This design was run with a modified .lib file in place of the original IHP SG13G2 PDK's. Gate delays, capacitances and power were changed (see the excerpt below), so these are not the results of the original IHP SG13G2. The PDK's .lef, .gds and wire RC files are unchanged.

--- src/rtl/button_pkg.sv ---
// Shared definitions for the button press detector bank: per-channel state
// encoding, logic level names and counter width helpers.
package button_pkg;

  // Per-channel press FSM states.
  typedef enum logic [1:0] {
    WAIT_UP  = 2'd0,  // waiting for the button to be seen released
    BTN_UP   = 2'd1,  // armed, button released
    DEBOUNCE = 2'd2,  // counting consecutive high samples
    PRESSED  = 2'd3   // press latched, waiting for acknowledge
  } button_state_e;

  localparam logic HIGH = 1'b1;
  localparam logic LOW  = 1'b0;

  // Width of a saturating counter that must hold values 0..max_val (min 1 bit).
  function automatic int cnt_width(input int max_val);
    int w;
    w = $clog2(max_val + 1);
    if (w < 1) begin
      w = 1;
    end else begin
      w = w;
    end
    return w;
  endfunction

  // Width of an index able to address n channels (min 1 bit).
  function automatic int idx_width(input int n);
    int w;
    w = $clog2(n);
    if (w < 1) begin
      w = 1;
    end else begin
      w = w;
    end
    return w;
  endfunction

endpackage

--- src/rtl/button_press_channel.sv ---
// One debounced press latch: Moore FSM with a debounce counter, a long-press
// counter and a "still held since the latch" bit. Outputs are registered from
// the next-state values so they change on the same edge as the state.
module button_press_channel
  import button_pkg::*;
#(
  parameter int DEBOUNCE_CYCLES = 3,
  parameter int LONG_CYCLES     = 16
) (
  input  logic clock,
  input  logic reset,
  input  logic i_button_down,
  input  logic i_ack_press,
  output logic o_was_pressed,
  output logic o_was_long
);

  localparam int DEB_W  = cnt_width(DEBOUNCE_CYCLES);
  localparam int LONG_W = cnt_width(LONG_CYCLES);
  localparam logic [DEB_W-1:0]  DEB_MAX  = DEB_W'(DEBOUNCE_CYCLES);
  localparam logic [LONG_W-1:0] LONG_MAX = LONG_W'(LONG_CYCLES);
  // With LONG_CYCLES=0 the long flag is permanently low.
  localparam logic LONG_EN = (LONG_CYCLES > 0) ? 1'b1 : 1'b0;

  button_state_e     r_state;
  logic [DEB_W-1:0]  r_deb_cnt;
  logic [LONG_W-1:0] r_long_cnt;
  logic              r_held;
  logic              r_was_pressed;
  logic              r_was_long;

  button_state_e     w_state_nxt;
  logic [DEB_W-1:0]  w_deb_cnt_nxt;
  logic [LONG_W-1:0] w_long_cnt_nxt;
  logic              w_held_nxt;
  logic              w_was_pressed_nxt;
  logic              w_was_long_nxt;

  // Next-state and counter update logic for the press FSM.
  always_comb begin
    w_state_nxt    = r_state;
    w_deb_cnt_nxt  = r_deb_cnt;
    w_long_cnt_nxt = r_long_cnt;
    w_held_nxt     = r_held;
    case (r_state)
      WAIT_UP: begin
        // A button already down (at reset or after ack) must be released first.
        w_deb_cnt_nxt  = {DEB_W{1'b0}};
        w_long_cnt_nxt = {LONG_W{1'b0}};
        w_held_nxt     = 1'b0;
        if (i_button_down == LOW) begin
          w_state_nxt = BTN_UP;
        end else begin
          w_state_nxt = WAIT_UP;
        end
      end
      BTN_UP: begin
        if (i_button_down == HIGH) begin
          w_state_nxt   = DEBOUNCE;
          w_deb_cnt_nxt = DEB_W'(1);
        end else begin
          w_state_nxt   = BTN_UP;
          w_deb_cnt_nxt = {DEB_W{1'b0}};
        end
      end
      DEBOUNCE: begin
        if (i_button_down == LOW) begin
          // Bounce: any low sample restarts the qualification from scratch.
          w_state_nxt   = BTN_UP;
          w_deb_cnt_nxt = {DEB_W{1'b0}};
        end else if (r_deb_cnt < DEB_MAX) begin
          w_deb_cnt_nxt = r_deb_cnt + DEB_W'(1);
        end else begin
          w_state_nxt    = PRESSED;
          w_deb_cnt_nxt  = {DEB_W{1'b0}};
          w_long_cnt_nxt = {LONG_W{1'b0}};
          w_held_nxt     = 1'b1;
        end
      end
      PRESSED: begin
        if (i_ack_press == HIGH) begin
          // Acknowledge wins over long counting and clears both flags.
          w_state_nxt    = WAIT_UP;
          w_long_cnt_nxt = {LONG_W{1'b0}};
          w_held_nxt     = 1'b0;
        end else if ((i_button_down == HIGH) && r_held) begin
          if (r_long_cnt < LONG_MAX) begin
            w_long_cnt_nxt = r_long_cnt + LONG_W'(1);
          end else begin
            w_long_cnt_nxt = r_long_cnt;
          end
        end else if (i_button_down == LOW) begin
          // Once released, a re-press of the same latched press never counts.
          w_held_nxt = 1'b0;
        end else begin
          w_held_nxt = r_held;
        end
      end
      default: begin
        w_state_nxt    = WAIT_UP;
        w_deb_cnt_nxt  = {DEB_W{1'b0}};
        w_long_cnt_nxt = {LONG_W{1'b0}};
        w_held_nxt     = 1'b0;
      end
    endcase
  end

  // Output flags derived from next-state values so they register with the state.
  always_comb begin
    w_was_pressed_nxt = (w_state_nxt == PRESSED) ? 1'b1 : 1'b0;
    if (LONG_EN && (w_state_nxt == PRESSED) && (w_long_cnt_nxt == LONG_MAX)) begin
      w_was_long_nxt = 1'b1;
    end else begin
      w_was_long_nxt = 1'b0;
    end
  end

  // State, counters and output flags with synchronous reset.
  always_ff @(posedge clock) begin
    if (reset) begin
      r_state       <= WAIT_UP;
      r_deb_cnt     <= {DEB_W{1'b0}};
      r_long_cnt    <= {LONG_W{1'b0}};
      r_held        <= 1'b0;
      r_was_pressed <= 1'b0;
      r_was_long    <= 1'b0;
    end else begin
      r_state       <= w_state_nxt;
      r_deb_cnt     <= w_deb_cnt_nxt;
      r_long_cnt    <= w_long_cnt_nxt;
      r_held        <= w_held_nxt;
      r_was_pressed <= w_was_pressed_nxt;
      r_was_long    <= w_was_long_nxt;
    end
  end

  assign o_was_pressed = r_was_pressed;
  assign o_was_long    = r_was_long;

endmodule

--- src/rtl/button_bank_press_detector.sv ---
// Bank of independent debounced press latches with a priority summary so a
// single consumer FSM can service the lowest pending channel first.
module button_bank_press_detector
  import button_pkg::*;
#(
  parameter int  CHANNELS        = 4,
  parameter int  DEBOUNCE_CYCLES = 3,
  parameter int  LONG_CYCLES     = 16,
  localparam int IDX_W           = idx_width(CHANNELS)
) (
  input  logic                clock,
  input  logic                reset,
  input  logic [CHANNELS-1:0] button_down,
  input  logic [CHANNELS-1:0] ack_press,
  output logic [CHANNELS-1:0] was_pressed,
  output logic [CHANNELS-1:0] was_long,
  output logic                any_pressed,
  output logic [IDX_W-1:0]    first_pressed
);

  logic [IDX_W-1:0] w_first;

  for (genvar g = 0; g < CHANNELS; g++) begin : g_ch
    button_press_channel #(
      .DEBOUNCE_CYCLES (DEBOUNCE_CYCLES),
      .LONG_CYCLES     (LONG_CYCLES)
    ) u_ch (
      .clock         (clock),
      .reset         (reset),
      .i_button_down (button_down[g]),
      .i_ack_press   (ack_press[g]),
      .o_was_pressed (was_pressed[g]),
      .o_was_long    (was_long[g])
    );
  end

  // Priority encoder: scanning from the top down leaves the lowest set index.
  always_comb begin
    w_first = {IDX_W{1'b0}};
    for (int i = CHANNELS - 1; i >= 0; i--) begin
      if (was_pressed[i]) begin
        w_first = IDX_W'(i);
      end else begin
        w_first = w_first;
      end
    end
  end

  assign first_pressed = w_first;
  assign any_pressed   = |was_pressed;

endmodule

--- config.mk ---
export PLATFORM = ihp-sg13g2
export DESIGN_NAME = button_bank_press_detector
export DESIGN_NICKNAME = d
export VERILOG_FILES = /design/src/rtl/button_pkg.sv /design/src/rtl/button_press_channel.sv /design/src/rtl/button_bank_press_detector.sv
export SDC_FILE = /design/constraint.sdc
export NUM_CORES = 1
export LEC_CHECK = 0
export BUFFER_PORTS_ARGS = -buffer_cell sg13g2_buf_1
export CAP_MARGIN = 20
export CELL_PAD_IN_SITES_DETAIL_PLACEMENT = 1
export CELL_PAD_IN_SITES_GLOBAL_PLACEMENT = 1
export CORE_MARGIN = 17
export CORE_UTILIZATION = 45
export CTS_CLUSTER_DIAMETER = 120
export DETAILED_ROUTE_END_ITERATION = 8
export LIB_FILES = /design/modified/sg13g2_stdcell_typ_1p20V_25C.lib
export PLACE_DENSITY = 0.75
export SLEW_MARGIN = 5
export SYNTH_ARGS = -nofsm -noshare
export SYNTH_HDL_FRONTEND = slang
export SYNTH_SLANG_ARGS = --single-unit
--- constraint.sdc ---
create_clock -name clock -period 2.63 [get_ports clock]
set_clock_uncertainty 0.1 [all_clocks]
set_input_delay 0.1315 -clock clock [delete_from_list [all_inputs] [get_ports clock]]
set_output_delay 0.1315 -clock clock [all_outputs]
set_load 0.02 [all_outputs]
--- ihp-sg13g2_excerpts/config.mk ---
# From ihp-sg13g2/config.mk (excerpt)
# The design's config.mk overrides what is set with ?=.
export DONT_USE_CELLS += \
sg13g2_lgcp_1 \
sg13g2_sighold \
sg13g2_slgcp_1 \
sg13g2_dfrbp_2
export IO_PLACER_V ?= Metal2
export IO_PLACER_H ?= Metal3
export MIN_ROUTING_LAYER    ?= Metal2
export MAX_ROUTING_LAYER    ?= Metal5
--- ihp-sg13g2_excerpts/tech.lef ---
# From ihp-sg13g2/lef/sg13g2_tech.lef (excerpt)
LAYER Metal2
  TYPE ROUTING ;
  DIRECTION VERTICAL ;
  PITCH 0.48 ;
  WIDTH 0.20 ;
END Metal2
LAYER Metal3
  TYPE ROUTING ;
  DIRECTION HORIZONTAL ;
  PITCH 0.42 ;
  WIDTH 0.20 ;
END Metal3
LAYER Metal4
  TYPE ROUTING ;
  DIRECTION VERTICAL ;
  PITCH 0.48 ;
  WIDTH 0.20 ;
END Metal4
LAYER Metal5
  TYPE ROUTING ;
  DIRECTION HORIZONTAL ;
  PITCH 0.42 ;
  WIDTH 0.20 ;
END Metal5
# From ihp-sg13g2/lef/sg13g2_stdcell.lef (excerpt)
SITE CoreSite
  CLASS CORE ;
  SIZE 0.48 BY 3.78 ;
END CoreSite
--- ihp-sg13g2_excerpts/setRC.tcl ---
# From ihp-sg13g2/setRC.tcl (excerpt)
# Resistance in kohm and capacitance in pF, per um of wire. Final timing uses extracted values instead.
set_layer_rc -layer Metal2 -resistance 2.53519E-03 -capacitance 1.69121E-04
set_layer_rc -layer Metal3 -resistance 1.54329E-03 -capacitance 1.82832E-04
set_layer_rc -layer Metal4 -resistance 6.31424E-04 -capacitance 1.66454E-04
set_layer_rc -layer Metal5 -resistance 6.84051E-04 -capacitance 8.57431E-05
set_wire_rc -signal -resistance 2.07259E-03 -capacitance 1.73072E-04
set_wire_rc -clock -resistance 2.48603E-03 -capacitance 1.44812E-04
--- ihp-sg13g2_excerpts/modified/cells.lib ---
/* modified .lib: these are not the original PDK's values */
/* An excerpt, not the whole library; the values are the modified ones that the flow read. Cells:
   for some kinds of gate, the type with the most total area after synthesis (run 1). It also covers
   part of the worst setup path after layout (run 1). Delay tables are given for some arcs of that
   path, cut to the rows and columns near its slews and loads. Of an arc's conditions, only those
   that set its delay on the path are kept. The other tables are samples, cut to their first index
   points. Other cells, attributes and tables are omitted. */
/* /design/modified/sg13g2_stdcell_typ_1p20V_25C.lib (modified) */
library (sg13g2_stdcell_typ_1p20V_25C) {
  delay_model : table_lookup;
  capacitive_load_unit (1,pf);
  leakage_power_unit : "1pW";
  time_unit : "1ns";
  voltage_unit : "1V";
  nom_voltage : 1.2;
  power_lut_template (POWER_7x7ds1) {
    variable_1 : input_transition_time;
    variable_2 : total_output_net_capacitance;
  }
  lu_table_template (TIMING_DELAY_7x7ds1) {
    variable_1 : input_net_transition;
    variable_2 : total_output_net_capacitance;
  }
  power_lut_template (passive_POWER_7x1ds1) {
    variable_1 : input_transition_time;
  }
  cell (sg13g2_a21oi_1) {
    area : 9.072;
    cell_leakage_power : 93.8711;
    pin (Y) {
      direction : "output";
      function : "!((A1*A2)+B1)";
      max_capacitance : 0.3;
      internal_power () {
        related_pin : "B1";
        rise_power (POWER_7x7ds1) {
          index_1 ("0.0186, 0.0966");
          index_2 ("0.001, 0.0234");
          values ( \
            "0.0015213, 0.00182483", \
            "0.00148097, 0.00165601" \
          );
        }
      }
    }
    pin (A1) {
      direction : "input";
      capacitance : 0.00295364;
    }
    pin (A2) {
      direction : "input";
      capacitance : 0.0029885;
    }
    pin (B1) {
      direction : "input";
      capacitance : 0.00282072;
    }
  }
  cell (sg13g2_a21oi_2) {
    area : 14.5152;
    pin (Y) {
      direction : "output";
      function : "!((A1*A2)+B1)";
      max_capacitance : 0.6;
      timing () {
        related_pin : "B1";
        timing_sense : negative_unate;
        timing_type : combinational;
        when : "(A1 * !A2)";
        cell_fall (TIMING_DELAY_7x7ds1) {
          index_1 ("0.3294, 0.6408");
          index_2 ("0.001, 0.0468");
          values ( \
            "0.11273, 0.37254", \
            "0.142956, 0.509314" \
          );
        }
      }
    }
    pin (A1) {
      direction : "input";
      capacitance : 0.00569678;
    }
    pin (A2) {
      direction : "input";
      capacitance : 0.00595867;
    }
    pin (B1) {
      direction : "input";
      capacitance : 0.00552731;
    }
  }
  cell (sg13g2_a22oi_1) {
    area : 10.8486;
    pin (Y) {
      direction : "output";
      function : "!((A1*A2)+(B1*B2))";
      max_capacitance : 0.3;
      timing () {
        related_pin : "A2";
        timing_sense : negative_unate;
        timing_type : combinational;
        when : "(A1 * B1)";
        cell_fall (TIMING_DELAY_7x7ds1) {
          index_1 ("0.174, 0.3294");
          index_2 ("0.001, 0.0234");
          values ( \
            "0.179388, 0.386153", \
            "0.232507, 0.483911" \
          );
        }
      }
    }
    pin (A1) {
      direction : "input";
      capacitance : 0.00304154;
    }
    pin (A2) {
      direction : "input";
      capacitance : 0.00303378;
    }
    pin (B1) {
      direction : "input";
      capacitance : 0.00297711;
    }
    pin (B2) {
      direction : "input";
      capacitance : 0.00295508;
    }
  }
  cell (sg13g2_and2_1) {
    area : 9.072;
    cell_leakage_power : 108.712;
    pin (X) {
      direction : "output";
      function : "(A*B)";
      max_capacitance : 0.3;
      timing () {
        related_pin : "A";
        timing_sense : positive_unate;
        timing_type : combinational;
        cell_rise (TIMING_DELAY_7x7ds1) {
          index_1 ("0.0186, 0.0966, 0.174");
          index_2 ("0.001, 0.0234, 0.039");
          values ( \
            "0.0722643, 0.147239, 0.194876", \
            "0.107351, 0.183387, 0.23094", \
            "0.130376, 0.207313, 0.255112" \
          );
        }
      }
    }
    pin (A) {
      direction : "input";
      capacitance : 0.00272054;
    }
    pin (B) {
      direction : "input";
      capacitance : 0.00271365;
    }
  }
  cell (sg13g2_buf_1) {
    area : 7.2576;
    cell_leakage_power : 120.246;
    pin (X) {
      direction : "output";
      function : "A";
      max_capacitance : 0.3;
      timing () {
        related_pin : "A";
        timing_sense : positive_unate;
        timing_type : combinational;
        cell_rise (TIMING_DELAY_7x7ds1) {
          index_1 ("0.0186, 0.0966");
          index_2 ("0.0234, 0.039, 0.0648");
          values ( \
            "0.142991, 0.197025, 0.286216", \
            "0.185043, 0.239165, 0.328216" \
          );
        }
      }
    }
    pin (A) {
      direction : "input";
      capacitance : 0.00291977;
    }
  }
  cell (sg13g2_dfrbpq_1) {
    area : 48.9888;
    cell_leakage_power : 316.52;
    pin (Q) {
      direction : "output";
      function : "IQ";
      max_capacitance : 0.3;
      timing () {
        related_pin : "CLK";
        timing_sense : non_unate;
        timing_type : rising_edge;
        cell_rise (TIMING_DELAY_7x7ds1) {
          index_1 ("0.0186, 0.0966, 0.174");
          index_2 ("0.001, 0.0234, 0.039");
          values ( \
            "0.223526, 0.316825, 0.378767", \
            "0.277253, 0.371374, 0.433482", \
            "0.313959, 0.407907, 0.47" \
          );
        }
      }
    }
    pin (CLK) {
      direction : "input";
      capacitance : 0.00265889;
      internal_power () {
        rise_power (passive_POWER_7x1ds1) {
          index_1 ("0.0186, 0.0966");
          values ( \
            "0.00961072, 0.00927463" \
          );
        }
      }
    }
    pin (D) {
      direction : "input";
      capacitance : 0.00136284;
    }
    pin (RESET_B) {
      direction : "input";
      capacitance : 0.00488319;
    }
    ff (IQ,IQN) {
      clear : "RESET_B'";
      clocked_on : "CLK";
      next_state : "D";
    }
  }
  cell (sg13g2_inv_1) {
    area : 5.4432;
    cell_leakage_power : 39.692;
    pin (Y) {
      direction : "output";
      function : "!(A)";
      max_capacitance : 0.3;
      timing () {
        related_pin : "A";
        timing_sense : negative_unate;
        timing_type : combinational;
        cell_rise (TIMING_DELAY_7x7ds1) {
          index_1 ("0.0186, 0.0966");
          index_2 ("0.001, 0.0234, 0.039");
          values ( \
            "0.0357826, 0.147721, 0.222958", \
            "0.0693101, 0.221639, 0.299875" \
          );
        }
      }
    }
    pin (A) {
      direction : "input";
      capacitance : 0.00407178;
    }
  }
  cell (sg13g2_mux2_1) {
    area : 18.144;
    cell_leakage_power : 192.144;
    pin (X) {
      direction : "output";
      function : "(!S*A0)+(S*A1)";
      max_capacitance : 0.3;
      timing () {
        related_pin : "A0";
        timing_sense : positive_unate;
        timing_type : combinational;
        cell_rise (TIMING_DELAY_7x7ds1) {
          index_1 ("0.0186, 0.0966, 0.174");
          index_2 ("0.001, 0.0234");
          values ( \
            "0.14075, 0.266564", \
            "0.20402, 0.330426", \
            "0.247074, 0.375072" \
          );
        }
      }
    }
    pin (A0) {
      direction : "input";
      capacitance : 0.00272494;
    }
    pin (A1) {
      direction : "input";
      capacitance : 0.00282692;
    }
    pin (S) {
      direction : "input";
      capacitance : 0.0049493;
    }
  }
  cell (sg13g2_nand2_1) {
    area : 7.2576;
    cell_leakage_power : 47.9349;
    pin (Y) {
      direction : "output";
      function : "!(A*B)";
      max_capacitance : 0.3;
      timing () {
        related_pin : "A";
        timing_sense : negative_unate;
        timing_type : combinational;
        cell_rise (TIMING_DELAY_7x7ds1) {
          index_1 ("0.0186, 0.0966");
          index_2 ("0.001, 0.0234, 0.039");
          values ( \
            "0.0240811, 0.0920719, 0.137902", \
            "0.0463279, 0.137284, 0.184748" \
          );
        }
      }
    }
    pin (A) {
      direction : "input";
      capacitance : 0.00314566;
    }
    pin (B) {
      direction : "input";
      capacitance : 0.00324615;
    }
  }
  cell (sg13g2_nor2_1) {
    area : 7.2576;
    cell_leakage_power : 86.2404;
    pin (Y) {
      direction : "output";
      function : "!(A+B)";
      max_capacitance : 0.3;
    }
    pin (A) {
      direction : "input";
      capacitance : 0.00310149;
    }
    pin (B) {
      direction : "input";
      capacitance : 0.00297744;
    }
  }
  cell (sg13g2_nor2b_1) {
    area : 9.072;
    pin (Y) {
      direction : "output";
      function : "!(A+!B_N)";
      max_capacitance : 0.3;
      timing () {
        related_pin : "B_N";
        timing_sense : positive_unate;
        timing_type : combinational;
        cell_rise (TIMING_DELAY_7x7ds1) {
          index_1 ("0.174, 0.3294");
          index_2 ("0.001, 0.0234");
          values ( \
            "0.22985, 0.468294", \
            "0.285365, 0.525249" \
          );
        }
      }
    }
    pin (A) {
      direction : "input";
      capacitance : 0.00298195;
    }
    pin (B_N) {
      direction : "input";
      capacitance : 0.00231125;
    }
  }
  cell (sg13g2_o21ai_1) {
    area : 9.072;
    cell_leakage_power : 127.906;
    pin (Y) {
      direction : "output";
      function : "!((A1+A2)*B1)";
      max_capacitance : 0.3;
      timing () {
        related_pin : "B1";
        timing_sense : negative_unate;
        timing_type : combinational;
        when : "(!A1 * A2)";
        cell_rise (TIMING_DELAY_7x7ds1) {
          index_1 ("0.174, 0.3294, 0.6408");
          index_2 ("0.001, 0.0234");
          values ( \
            "0.116273, 0.341217", \
            "0.149278, 0.449331", \
            "0.193025, 0.610567" \
          );
        }
      }
      internal_power () {
        related_pin : "B1";
        rise_power (POWER_7x7ds1) {
          index_1 ("0.0186, 0.0966");
          index_2 ("0.001, 0.0234, 0.039");
          values ( \
            "0.00124282, 0.0016197, 0.00161411", \
            "0.00113027, 0.00144649, 0.00147509" \
          );
        }
      }
    }
    pin (A1) {
      direction : "input";
      capacitance : 0.00380985;
    }
    pin (A2) {
      direction : "input";
      capacitance : 0.00377488;
    }
    pin (B1) {
      direction : "input";
      capacitance : 0.00362688;
    }
  }
  cell (sg13g2_or3_1) {
    area : 12.7008;
    cell_leakage_power : 71.9346;
    pin (X) {
      direction : "output";
      function : "(A+B+C)";
      max_capacitance : 0.3;
      timing () {
        related_pin : "A";
        timing_sense : positive_unate;
        timing_type : combinational;
        cell_rise (TIMING_DELAY_7x7ds1) {
          index_1 ("0.0186, 0.0966, 0.174");
          index_2 ("0.001, 0.0234, 0.039");
          values ( \
            "0.0800499, 0.163924, 0.218125", \
            "0.130748, 0.215111, 0.269262", \
            "0.165216, 0.250934, 0.305038" \
          );
        }
      }
    }
    pin (A) {
      direction : "input";
      capacitance : 0.00290554;
    }
    pin (B) {
      direction : "input";
      capacitance : 0.00283095;
    }
    pin (C) {
      direction : "input";
      capacitance : 0.00269145;
    }
  }
  cell (sg13g2_tiehi) {
    area : 7.2576;
    cell_leakage_power : 34.8397;
    pin (L_HI) {
      direction : "output";
      function : "1";
    }
  }
  cell (sg13g2_xnor2_1) {
    area : 14.5152;
    cell_leakage_power : 214.244;
    pin (Y) {
      direction : "output";
      function : "!(A^B)";
      max_capacitance : 0.3;
      timing () {
        related_pin : "A";
        timing_sense : non_unate;
        timing_type : combinational;
        cell_rise (TIMING_DELAY_7x7ds1) {
          index_1 ("0.0186, 0.0966");
          index_2 ("0.001, 0.0234");
          values ( \
            "0.0592917, 0.203192", \
            "0.0893122, 0.238255" \
          );
        }
      }
    }
    pin (A) {
      direction : "input";
      capacitance : 0.00792672;
    }
    pin (B) {
      direction : "input";
      capacitance : 0.00717452;
    }
  }
}
(results with the modified .lib)
### Cells and area after synthesis (run 1), for the excerpt's cell types

Instances and area:

| cell type | number | total area (um^2) |
|---|---|---|
| dfrbpq_1 | 48 | 2,351.5 |
| a21oi_1 | 42 | 381.0 |
| o21ai_1 | 32 | 290.3 |
| nand2_1 | 26 | 188.7 |
| nor2_1 | 26 | 188.7 |
| nor2b_1 | 20 | 181.4 |
| and2_1 | 13 | 117.9 |
| buf_1 | 15 | 108.9 |
| inv_1 | 20 | 108.9 |
| mux2_1 | 4 | 72.6 |
| or3_1 | 4 | 50.8 |
| xnor2_1 | 3 | 43.5 |
| a22oi_1 | 4 | 43.4 |
| a21oi_2 | 1 | 14.5 |
| tiehi | 1 | 7.3 |
| types not in the excerpt (15) | 80 | 870.9 |
| total | 339 | 5,020.3 |

### Slew, load and delay along the final worst setup path (run 1)

With extracted wires. A load is pins plus wire; the timer also models wire resistance, so a delay can differ from the table's value at that load.

| start of the path | value |
|---|---|
| path type | flip-flop to flip-flop |
| launch clock arrival | 0.3108 ns |

Arc by arc:

| cell type | timing arc | edges | input wire delay (ns) | slew at the input (ns) | fanout | load (pF) | arc delay (ns) | output arrival (ns) |
|---|---|---|---|---|---|---|---|---|
| dfrbpq_1 | CLK to Q | rise to rise | 0.0000 | 0.0586 | 2 | 0.0084 | 0.2822 | 0.5930 |
| buf_1 | A to X | rise to rise | 0.0000 | 0.0632 | 8 | 0.0352 | 0.2076 | 0.8007 |
| nor2b_1 | B_N to Y | rise to rise | 0.0002 | 0.1843 | 3 | 0.0207 | 0.4436 | 1.2446 |
| a21oi_2 | B1 to Y | rise to fall | 0.0001 | 0.3604 | 7 | 0.0329 | 0.3036 | 1.5483 |
| o21ai_1 | B1 to Y | fall to rise | 0.0003 | 0.2797 | 2 | 0.0087 | 0.2332 | 1.7818 |
| a22oi_1 | A2 to Y | rise to fall | 0.0001 | 0.2862 | 2 | 0.0095 | 0.3082 | 2.0901 |
| nor2_1 | B to Y | fall to rise | 0.0001 | 0.2169 | 1 | 0.0026 | 0.1593 | 2.2495 |

| at the end point | value |
|---|---|
| data arrival time | 2.2495 ns |
| data required time | 2.6321 ns |
| slack | 0.3825 ns |

(results with the modified .lib)
==> metrics.txt, run 1 <==
largest family of logic cells by synthesized area simple AND/OR/NAND/NOR gates; drt total wl 9070 um; Yosys top cell by area dfrbpq_1; outcome finished clean; CTS buffer count 9; final RePlAce weighted congestion 0.453; Layout Nets 426; die height 140 um; DPL Wire Length 7050 um; # resized after CTS 0; FF-to-FF Start g_ch[2].u_ch.r_state[0]$_SDFF_PP0_; Hold Slack 0.0701 ns; Post-CTS Setup Bufs 0; die area 19500 um2; largest cells by area after synthesis dfrbpq_1 (47%), a21oi_1 (7.6%), o21ai_1 (5.8%); Max stage delay on crit path 0.44 ns; worst setup path category reg2reg; max cap viols 0; TritonCTS clock tree built; # clock sinks 48; final worst-path cycle share 0.855; overall routing resource usage 0.0667; HP Class in2reg; Synth top area share 0.468; Hold-fix buffers, CTS 0; R2R Path End g_ch[2].u_ch.r_long_cnt[3]$_SDFF_PP0_; crit path time final 2.25 ns; XOR/XNOR share of the synthesized area 0.00867; Final Core Density 0.525; H-Tree Depth 3; crit path max fanout 8; P_leak 188 nW; commonest cells in the netlist dfrbpq_1 (48), a21oi_1 (42), o21ai_1 (32); core area 10700 um2; Post-Syn Area 5020 um2; worst-case vdd ir drop 0.00223 V; final non-filler cell total 414; simple-gate area share of the yosys netlist 0.295; FILL cells 777; Post-Syn Area per Cell 14.8 um2; CTS Root Cell buf_4; sequential-to-total area share from yosys stat 0.468; Buffers on Ports 20; vias in the first global route 2557; Initial Utilization 0.468; share of cells above drive strength 1 0.0314; Reg2Reg Depth 6; dominant synthesized flop cell dfrbpq_1; CTS max path bufs 2; I/O Pins 21; setup violators final 0; RSZ-0062 raised after global routing false; Req. time, crit path 2.63 ns; TNS Setup 0 ns; CP startpoint kind flop; n_diodes 0; DRC 0; largest net degree at the start of global routing 9; Routed Antenna Nets 0; synth-to-layout area growth 12.1%; crit path capture g_ch[2].u_ch.r_long_cnt[3]$_SDFF_PP0_; maximum clock frequency 0.445 GHz; r2r setup slk 0.38 ns; clk slew on worst S/H paths 0.06 ns; DIE WIDTH 140 um; Mapped Cells 339; Setup crit end kind flop; count of different cell masters after synthesis 30; Inst Count DP 405; tap cells 0; worst-path cell chain buf_1 > nor2b_1 > a21oi_2 > o21ai_1 > a22oi_1 > nor2_1; DR WL/cell 21.9 um; first-pass detailed-route iteration total 4; WP data arrival 2.25 ns; total global routing overflow 0; Synth Warn # 1; first-pass GRT wire length 15100 um; crit path from g_ch[2].u_ch.r_state[0]$_SDFF_PP0_; #FFs+latches synth 48; worst-margin pin slew 0.561 ns; most common cell in the netlist dfrbpq_1; final hold vios 0; Skew-Pair Late Insertion Delay 0.31 ns; worst relative slew slack 0.776; initial drt markers 151; Slew Limit Fails 0; average vias per placed instance 5.91; Pwr Density 215 nW/um2; initial antenna violation count 0; Compound-Gate Fraction of Synth Area 0.167; max-fanout violation count 0; mux share of post-synthesis cell area 0.0145; row cnt 27; vias post-DR 2445; slowest CP cell nor2b_1
## area by class of cell
type,count,area [um2],share of cell area
Tie cell,48,348,0.0619
Sequential cell,48,2350,0.418
Clock buffer,9,131,0.0232
Timing Repair Buffer,35,254,0.0451
Inverter,20,109,0.0193
Multi-Input combinational cell,254,2430,0.433
## flip-flops by register name, indices dropped and copies added, names as in the netlist
| register | count |
|---|---|
| g_ch.u_ch.r_long_cnt | 20 |
| g_ch.u_ch.r_deb_cnt | 8 |
| g_ch.u_ch.r_state | 8 |
| g_ch.u_ch.o_was_long | 4 |
| g_ch.u_ch.o_was_pressed | 4 |
| g_ch.u_ch.r_held | 4 |
## placed cells by master, fill, tap and decap left out
master / synthesis / final
nand3b_1: 14 / 14
nand3_1: 12 / 12
nor2_2: 2 / 2
nand2b_1: 5 / 5
nand2_1: 26 / 26
buf_1: 15 / 35
or2_1: 4 / 4
nor3_2: 1 / 1
and3_1: 3 / 3
a21oi_2: 1 / 1
mux2_1: 4 / 4
xnor2_1: 3 / 3
buf_4: 0 / 9
and2_1: 13 / 13
dfrbpq_1: 48 / 48
a221oi_1: 4 / 4
nor3_1: 16 / 16
and4_1: 1 / 1
nor2b_1: 20 / 20
o21ai_1: 32 / 32
a21oi_1: 42 / 42
a21o_1: 4 / 4
inv_1: 20 / 20
or3_1: 4 / 4
tiehi: 1 / 48
nor2_1: 26 / 26
a22oi_1: 4 / 4
nor4_1: 1 / 1
nand4_1: 10 / 10
or4_1: 2 / 2
## critical path: cells and delay by family (launching register included)
family                 cells  cell delay, ns
flip-flops                 1            0.28
AND/OR/NAND/NOR            2            0.60
AO/OA/AOI/OAI              3            0.84
buffers and inverters      1            0.21
## metrics by stage
stage	total power, W	area (um2)	worst slack, ns
2_1_floorplan	0.000929	5360	0.806
3_3_place_gp	0.000952	5500	0.695
3_5_place_dp	0.000954	5500	0.479
4_1_cts	0.00122	5630	0.439
5_1_grt	0.00127	5630	0.201
6_report	0.00121	5630	0.383
## how the worst min path moves through the flow
stage | startpoint | to | cells after the start | slack (ns)
3_5_place_dp | g_ch[0].u_ch.r_long_cnt[3]$_SDFF_PP0_ | g_ch[0].u_ch.r_long_cnt[3]$_SDFF_PP0_ | 2 | 0.38
2_1_floorplan | button_down[3] | g_ch[3].u_ch.r_state[0]$_SDFF_PP0_ | 1 | 0.15
4_1_cts | ack_press[2] | g_ch[2].u_ch.r_state[0]$_SDFF_PP0_ | 2 | 0.08
3_3_place_gp | g_ch[1].u_ch.r_held$_SDFFE_PP0P_ | g_ch[1].u_ch.r_held$_SDFFE_PP0P_ | 2 | 0.38
5_1_grt | ack_press[2] | g_ch[2].u_ch.r_state[0]$_SDFF_PP0_ | 2 | 0.07
6_report | ack_press[2] | g_ch[2].u_ch.r_state[0]$_SDFF_PP0_ | 2 | 0.07
## cells by family (layout without fill, tap and decap cells)
family                 Yosys count  in the layout
AO/OA/AOI/OAI                   87             87
XOR/XNOR                         3              3
buffers and inverters           36             64
flip-flops                      48             48
multiplexers                     4              4
other                            1             48
AND/OR/NAND/NOR                160            160
## where the power goes
part | switching, W | total (W) | internal, W
clock network | 0.000159 | 0.000271 | 0.000111
registers | 0.00000747 | 0.000870 | 0.000862
logic | 0.0000510 | 0.0000714 | 0.0000204
total | 0.000218 | 0.00121 | 0.000994
## metal layers
layer   vias to the layer above  global-route usage  routed length (um)
Metal4                        0                   0                  49
Metal1                     1321                   -                   -
Metal3                       18              0.0992                3790
Metal5                        -                   0                   0
Metal2                     1106               0.177                5240
Note: power is estimated with default switching activity, not from simulation.
==> run 2, diff against run 1 <==
Settings changed: ABC_AREA from default to 1, PLACE_DENSITY 0.75 to 0.76.
(results with the modified .lib)
==> run 2 against run 1 <==
Effect of this change:
- critical path depth increased by 4
- final cell count increased by 7.5%
- combinational power decreased by 3.4%
- register-to-register slack improved by 0.43 ns
- power increased by 0.32%
- fmax increased by 24%
- worst hold slack improved by 0.014 ns
- critical path type unchanged
==> metrics.txt, run 2 <==
overall routing resource usage 0.0649 (-0.00176); Yosys top cell by area dfrbpq_1; dominant synthesized flop cell dfrbpq_1; n_diodes 0 (unchanged); sequential-to-total area share from yosys stat 0.467 (-0.00103); first-pass detailed-route iteration total 4 (unchanged); Layout Nets 457 (+7.3%); outcome finished clean; synth-to-layout area growth 11.2%; setup violators final 0 (unchanged); most frequent cells in the layout nand2_1 (94), nand3_1 (52), dfrbpq_1 (48), tiehi (48), inv_1 (43); H-Tree Depth 3 (unchanged); die area 19500 um2 (+0.17%); Post-CTS Setup Bufs 0 (unchanged); max cap viols 0 (unchanged); count of different cell masters after synthesis 26 (-13%); pre-CTS setup slack 0.835 ns (+0.356 ns); Hold-fix buffers, CTS 0 (unchanged); Clk pwr share 0.225 (about the same); Setup crit end kind flop; RSZ-0062 raised after global routing false; TritonCTS clock tree built; combinational power share 0.057 (-0.002); Finished Cell Area 5600 um2 (-0.58%); final hold vios 0 (unchanged); DRC 0 (unchanged); DR WL/cell 19.1 um (-13%); max-fanout violation count 0 (unchanged); Initial Utilization 0.469 (+0.00101); max FFs per register 20 (unchanged); WP data arrival 1.86 ns (-0.39 ns); #FFs+latches synth 48 (unchanged); initial antenna violation count 0 (unchanged); Post-Syn Area per Cell 13.4 um2 (-9.6%); core area 10700 um2 (unchanged); # resized after CTS 0 (unchanged); Routed Antenna Nets 0 (unchanged); CTS buffer count 9 (unchanged); Sw Share 0.182 (+0.00204); CTS max path bufs 2 (unchanged); worst setup margin 0.813 ns (+0.430 ns); worst-case vdd ir drop 0.00140 V (-37%); Synth Warn # 1 (unchanged); drt total wl 8490 um (-6.4%); DIE WIDTH 140 um (about the same); initial drt markers 105 (-30%); clk slew on worst S/H paths 0.06 ns (about the same); maximum clock frequency 0.550 GHz (+24%); Max stage delay on crit path 0.40 ns (-0.04 ns); Pwr Density 217 nW/um2 (+0.91%); Buffers on Ports 20 (unchanged); worst relative slew slack 0.883 (+0.106); Inst Count DP 436 (+7.7%); first-pass GRT wire length 14600 um (-3.1%); most common cell after layout, fill and taps aside nand2_1; Pint 0.000995 W (about the same); I/O Pins 21 (unchanged); die height 140 um (about the same); total global routing overflow 0 (unchanged); CTS Root Cell buf_4; Mapped Cells 376 (+11%); dpl cell area 5460 um2 (-0.59%); # clock sinks 48 (unchanged); row cnt 27 (unchanged); tap cells 0 (unchanged); worst-margin pin slew 0.294 ns (-0.267 ns); final worst-path cycle share 0.691 (-0.164); P_leak 179 nW (-4.7%); crit path max fanout 7 (-1); vias post-DR 2346 (-4.0%); Req. time, crit path 2.67 ns (+0.04 ns); commonest cells in the netlist nand2_1 (94), nand3_1 (52), dfrbpq_1 (48); most common cell in the netlist nand2_1; final non-filler cell total 445 (+7.5%); final RePlAce weighted congestion 0.444 (-1.9%); sequential share of power 0.719 (+0.002); crit path time final 1.82 ns (-0.430 ns); worst setup path category reg2reg; worst-path cell chain inv_1 > nand2_1 > nand2b_1 > nand2_1 > inv_1 > nand3_1 > nand2_1 > and2_1 > nand3b_1 > inv_1; CP startpoint kind flop; HP Class in2reg; DPL Wire Length 6780 um (-3.8%); largest cells by area after synthesis dfrbpq_1 (47%), nand2_1 (14%), nand3_1 (9.4%); Regs by FF count g_ch.u_ch.r_long_cnt x20, g_ch.u_ch.r_deb_cnt x8, g_ch.u_ch.r_state x8; Slew Limit Fails 0 (unchanged); Top reg by flops g_ch.u_ch.r_long_cnt; slowest CP cell dfrbpq_1; share of cells above drive strength 1 0.0674 (+0.0360); Synth top area share 0.467 (-0.00103); P_sw 0.000221 W (+1.5%); FILL cells 817 (+5.1%); largest net degree at the start of global routing 9 (unchanged); Post-Syn Area 5030 um2 (+0.22%); Skew-Pair Late Insertion Delay 0.31 ns (about the same); vias in the first global route 2544 (-0.51%); TNS Setup 0 ns (unchanged); average vias per placed instance 5.27 (-11%)
run 2: changes by cell type after synthesis, moves of 9 or more:
cell      delta
a21oi_1     -33
and2_1       +9
inv_1       +23
nand2_1     +68
nand2b_1    +17
nand3_1     +40
nor2_1       -9
nor2b_1     -19
nor3_1      -14
o21ai_1     -23
run 2: logic make-up (layout without fill, tap and decap cells):
family,Yosys count,in the layout,synth area share
other,1,48,0.00144
AO/OA/AOI/OAI,21,21,0.0404
XOR/XNOR,1,1,0.00288
buffers and inverters,62,84,0.0743
AND/OR/NAND/NOR,243,243,0.414
flip-flops,48,48,0.467
run 2: metrics by stage:
stage	hold WS, ns	total power (W)	utilization
after floorplan	0.117	0.000934	-
after global placement	0.385	0.000956	0.509
after detailed placement	0.387	0.000957	0.509
after CTS	0.0852	0.00123	0.522
after global routing	0.0895	0.00127	0.522
final	0.0837	0.00122	0.522
run 2: layout make-up:
type	instances	area [um2]	share of cell area
Clock buffer	9	131	0.0233
Inverter	50	285	0.0509
Multi-Input combinational cell	265	2300	0.411
Sequential cell	48	2350	0.420
Tie cell	48	348	0.0623
Timing Repair Buffer	25	181	0.0324
run 2: routing by layer:
layer	wire, um	share of wire	GRT usage
Metal2	4820	0.57	0.169
Metal3	3600	0.42	0.0989
Metal4	67	0.0079	0
Metal5	0	0	0
run 2: critical path: cells and delay by family (launching register included):
kind	cells	cell delay (ns)
and+or+nand+nor	7	0.74
buffers and inverters	3	0.42
DFF	1	0.40
run 2: final timing paths:
check | from | to | slack [ns] | cells past startpoint
worst max-delay path | g_ch[1].u_ch.r_state[0]$_SDFF_PP0_ | g_ch[1].u_ch.o_was_long$_SDFF_PP0_ | 0.81 | 10
worst min-delay path | reset | g_ch[1].u_ch.r_held$_SDFFE_PP0P_ | 0.08 | 2
worst max register to register | g_ch[1].u_ch.r_state[0]$_SDFF_PP0_ | g_ch[1].u_ch.o_was_long$_SDFF_PP0_ | 0.81 | 10
worst min register to register | g_ch[1].u_ch.r_held$_SDFFE_PP0P_ | g_ch[1].u_ch.r_held$_SDFFE_PP0P_ | 0.40 | 2
run 2: power groups by stage:
stage | registers, W | clock network [W] | logic, W
final | 0.000874 | 0.000273 | 0.0000690
after global routing | 0.000873 | 0.000315 | 0.0000806
after CTS | 0.000873 | 0.000286 | 0.0000689
after detailed placement | 0.000889 | 0 | 0.0000688
after global placement | 0.000888 | 0 | 0.0000676
after floorplan | 0.000886 | 0 | 0.0000483
==> run 3, diff against run 2 <==
Settings changed: ABC_AREA 1 to 0, PLACE_DENSITY 0.76 to 0.75.
Clock period 2.63 ns to 1.75 ns, I/O delays scaled along.
(results with the modified .lib)
==> run 3 against run 2 <==
Effect of this change:
- the run now ends with negative setup slack unresolved
- clock power up 49%
- global-route usage increased by 0.21 points
- clock-buffer cell count unchanged
- die area fell by 0.16%
- register-to-register slack got worse by 0.88 ns
- fmax down 0.18%
- utilization is 5.6 points higher
- via count grew 12%
- flip-flop and latch count did not move
- sequential power up 50%
- worst hold slack worse by 0.055 ns
- critical endpoint is now g_ch[2].u_ch.o_was_long$_SDFF_PP0_
==> metrics.txt, run 3 (same netlist as run 1, synthesis figures left out) <==
HP Class in2reg; CTS buffer count 9 (unchanged); average vias per placed instance 5.61 (+6.3%); FILL cells 798 (-2.3%); Sw Share 0.183 (+0.00130); max-fanout violation count 0 (unchanged); max FFs per register 20 (unchanged); worst-case vdd ir drop 0.00272 V (+94%); worst setup path category reg2reg; H-Tree Depth 3 (unchanged); worst relative slew slack 0.879 (-0.00380); Max stage delay on crit path 0.39 ns (about the same); slowest CP cell a221oi_1; initial antenna violation count 0 (unchanged); overall routing resource usage 0.0670 (+0.00207); Buffers on Ports 20 (unchanged); die area 19500 um2 (-0.16%); combinational power share 0.072 (+0.015); vias post-DR 2635 (+12%); core area 10700 um2 (unchanged); sequential share of power 0.708 (-0.011); most frequent cells in the layout buf_1 (81), tiehi (48), a21oi_1 (38), dfrbpq_1 (34), o21ai_1 (32); Initial Utilization 0.468 (-0.00101); synth-to-layout area growth 23.4%; CP startpoint kind flop; TritonCTS clock tree built; final hold vios 0 (unchanged); tap cells 0 (unchanged); DRC 0 (unchanged); crit path time final 1.82 ns (+0.00329 ns); Top reg by flops g_ch.u_ch.r_long_cnt; Pint 0.00151 W (+52%); most common cell after layout, fill and taps aside buf_1; n_diodes 0 (unchanged); drt total wl 9940 um (+17%); # clock sinks 48 (unchanged); final worst-path cycle share 1.04 (+0.349); die height 140 um (about the same); P_sw 0.000339 W (+53%); initial drt markers 156 (+49%); DPL Wire Length 7230 um (+6.6%); outcome finished with violations; Slew Limit Fails 0 (unchanged); Regs by FF count g_ch.u_ch.r_long_cnt x20, g_ch.u_ch.r_deb_cnt x8, g_ch.u_ch.r_state x8; Hold-fix buffers, CTS 0 (unchanged); first-pass detailed-route iteration total 4 (unchanged); crit path max fanout 4 (-3); share of cells above drive strength 1 0.132 (+0.0645); largest net degree at the start of global routing 9 (unchanged); dpl cell area 5760 um2 (+5.4%); vias in the first global route 2673 (+5.1%); P_leak 166 nW (-7.3%); max cap viols 0 (unchanged); I/O Pins 21 (unchanged); Inst Count DP 440 (+0.92%); Finished Cell Area 6200 um2 (+11%); Pwr Density 298 nW/um2 (+37%); maximum clock frequency 0.549 GHz (-0.18%); Routed Antenna Nets 0 (unchanged); Clk pwr share 0.221 (-0.004); setup violators final 2 (+2); clk slew on worst S/H paths 0.06 ns (about the same); Req. time, crit path 1.79 ns (-0.88 ns); CTS Root Cell buf_4; total global routing overflow 0 (unchanged); Layout Nets 482 (+5.5%); worst setup margin -0.0705 ns (-0.883 ns); final RePlAce weighted congestion 0.453 (+2.0%); DR WL/cell 21.1 um (+11%); failing checks negative setup slack; DIE WIDTH 140 um (about the same); Setup crit end kind flop; final non-filler cell total 470 (+5.6%); row cnt 27 (unchanged); overall power 0.00185 W (+52%); RSZ-0062 raised after global routing true; Skew-Pair Late Insertion Delay 0.31 ns (about the same); Hold Slack 0.0287 ns (-0.0550 ns); worst-path cell chain buf_2 > nor2b_2 > a21oi_2 > o21ai_1 > a221oi_1 > and3_1; WP data arrival 1.86 ns (about the same); worst-margin pin slew 0.304 ns (+0.00952 ns); first-pass GRT wire length 15500 um (+5.8%); CTS max path bufs 2 (unchanged)
## run 3: final timing paths
| kind | depth (start not counted) | endpoint | slack (ns) | start |
|---|---|---|---|---|
| worst max-delay path | 6 | g_ch[2].u_ch.o_was_long$_SDFF_PP0_ | -0.07 | g_ch[2].u_ch.r_state[1]$_SDFF_PP0_ |
| worst min-delay path | 2 | g_ch[3].u_ch.r_state[0]$_SDFF_PP0_ | 0.03 | button_down[3] |
| worst max register to register | 6 | g_ch[2].u_ch.o_was_long$_SDFF_PP0_ | -0.07 | g_ch[2].u_ch.r_state[1]$_SDFF_PP0_ |
| worst min register to register | 2 | g_ch[1].u_ch.r_held$_SDFFE_PP0P_ | 0.38 | g_ch[1].u_ch.r_held$_SDFFE_PP0P_ |
## run 3: power by group through the flow
stage	clock, W	combinational [W]	sequential [W]
6_report	0.000408	0.000132	0.00131
5_1_grt	0.000474	0.000150	0.00131
4_1_cts	0.000429	0.000118	0.00130
3_5_place_dp	0	0.000116	0.00133
3_3_place_gp	0	0.000114	0.00133
2_1_floorplan	0	0.0000677	0.00133
## run 3: cell type report
class,instances,area [um2],share of cell area
inverter,20,109,0.0176
timing repair buffer,91,684,0.110
tie,48,348,0.0562
multi-input combinational,254,2550,0.411
clock buffer,9,131,0.0211
sequential,48,2380,0.384
## run 3: layer usage
metal / share of wire / wire, um / GRT usage
Metal5: 0 / 0 / 0
Metal3: 0.41 / 4080 / 0.102
Metal2: 0.57 / 5640 / 0.175
Metal4: 0.022 / 218 / 0
## run 3: per-stage QoR
step | worst slack [ns] | util | setup TNS, ns
floorplan | 0.000775 | - | 0
global placement | 0.0648 | 0.537 | 0
detailed placement | -0.0147 | 0.537 | -0.0199
CTS | 0.00195 | 0.550 | 0
global route | -0.143 | 0.578 | -0.665
finish | -0.0705 | 0.578 | -0.0708
## run 3: what timing repair did
action / CTS / global route
endpoints found under the setup margin: 3 / 21
gates resized for setup: 4 / 40
pin swaps: 1 / 30
setup buffers: 0 / 21
## run 3: critical path: cells and delay by family (launching register included)
family | cells | cell delay (ns)
flops | 1 | 0.31
compound gates | 3 | 0.85
simple gates | 2 | 0.27
buf+inv | 1 | 0.14
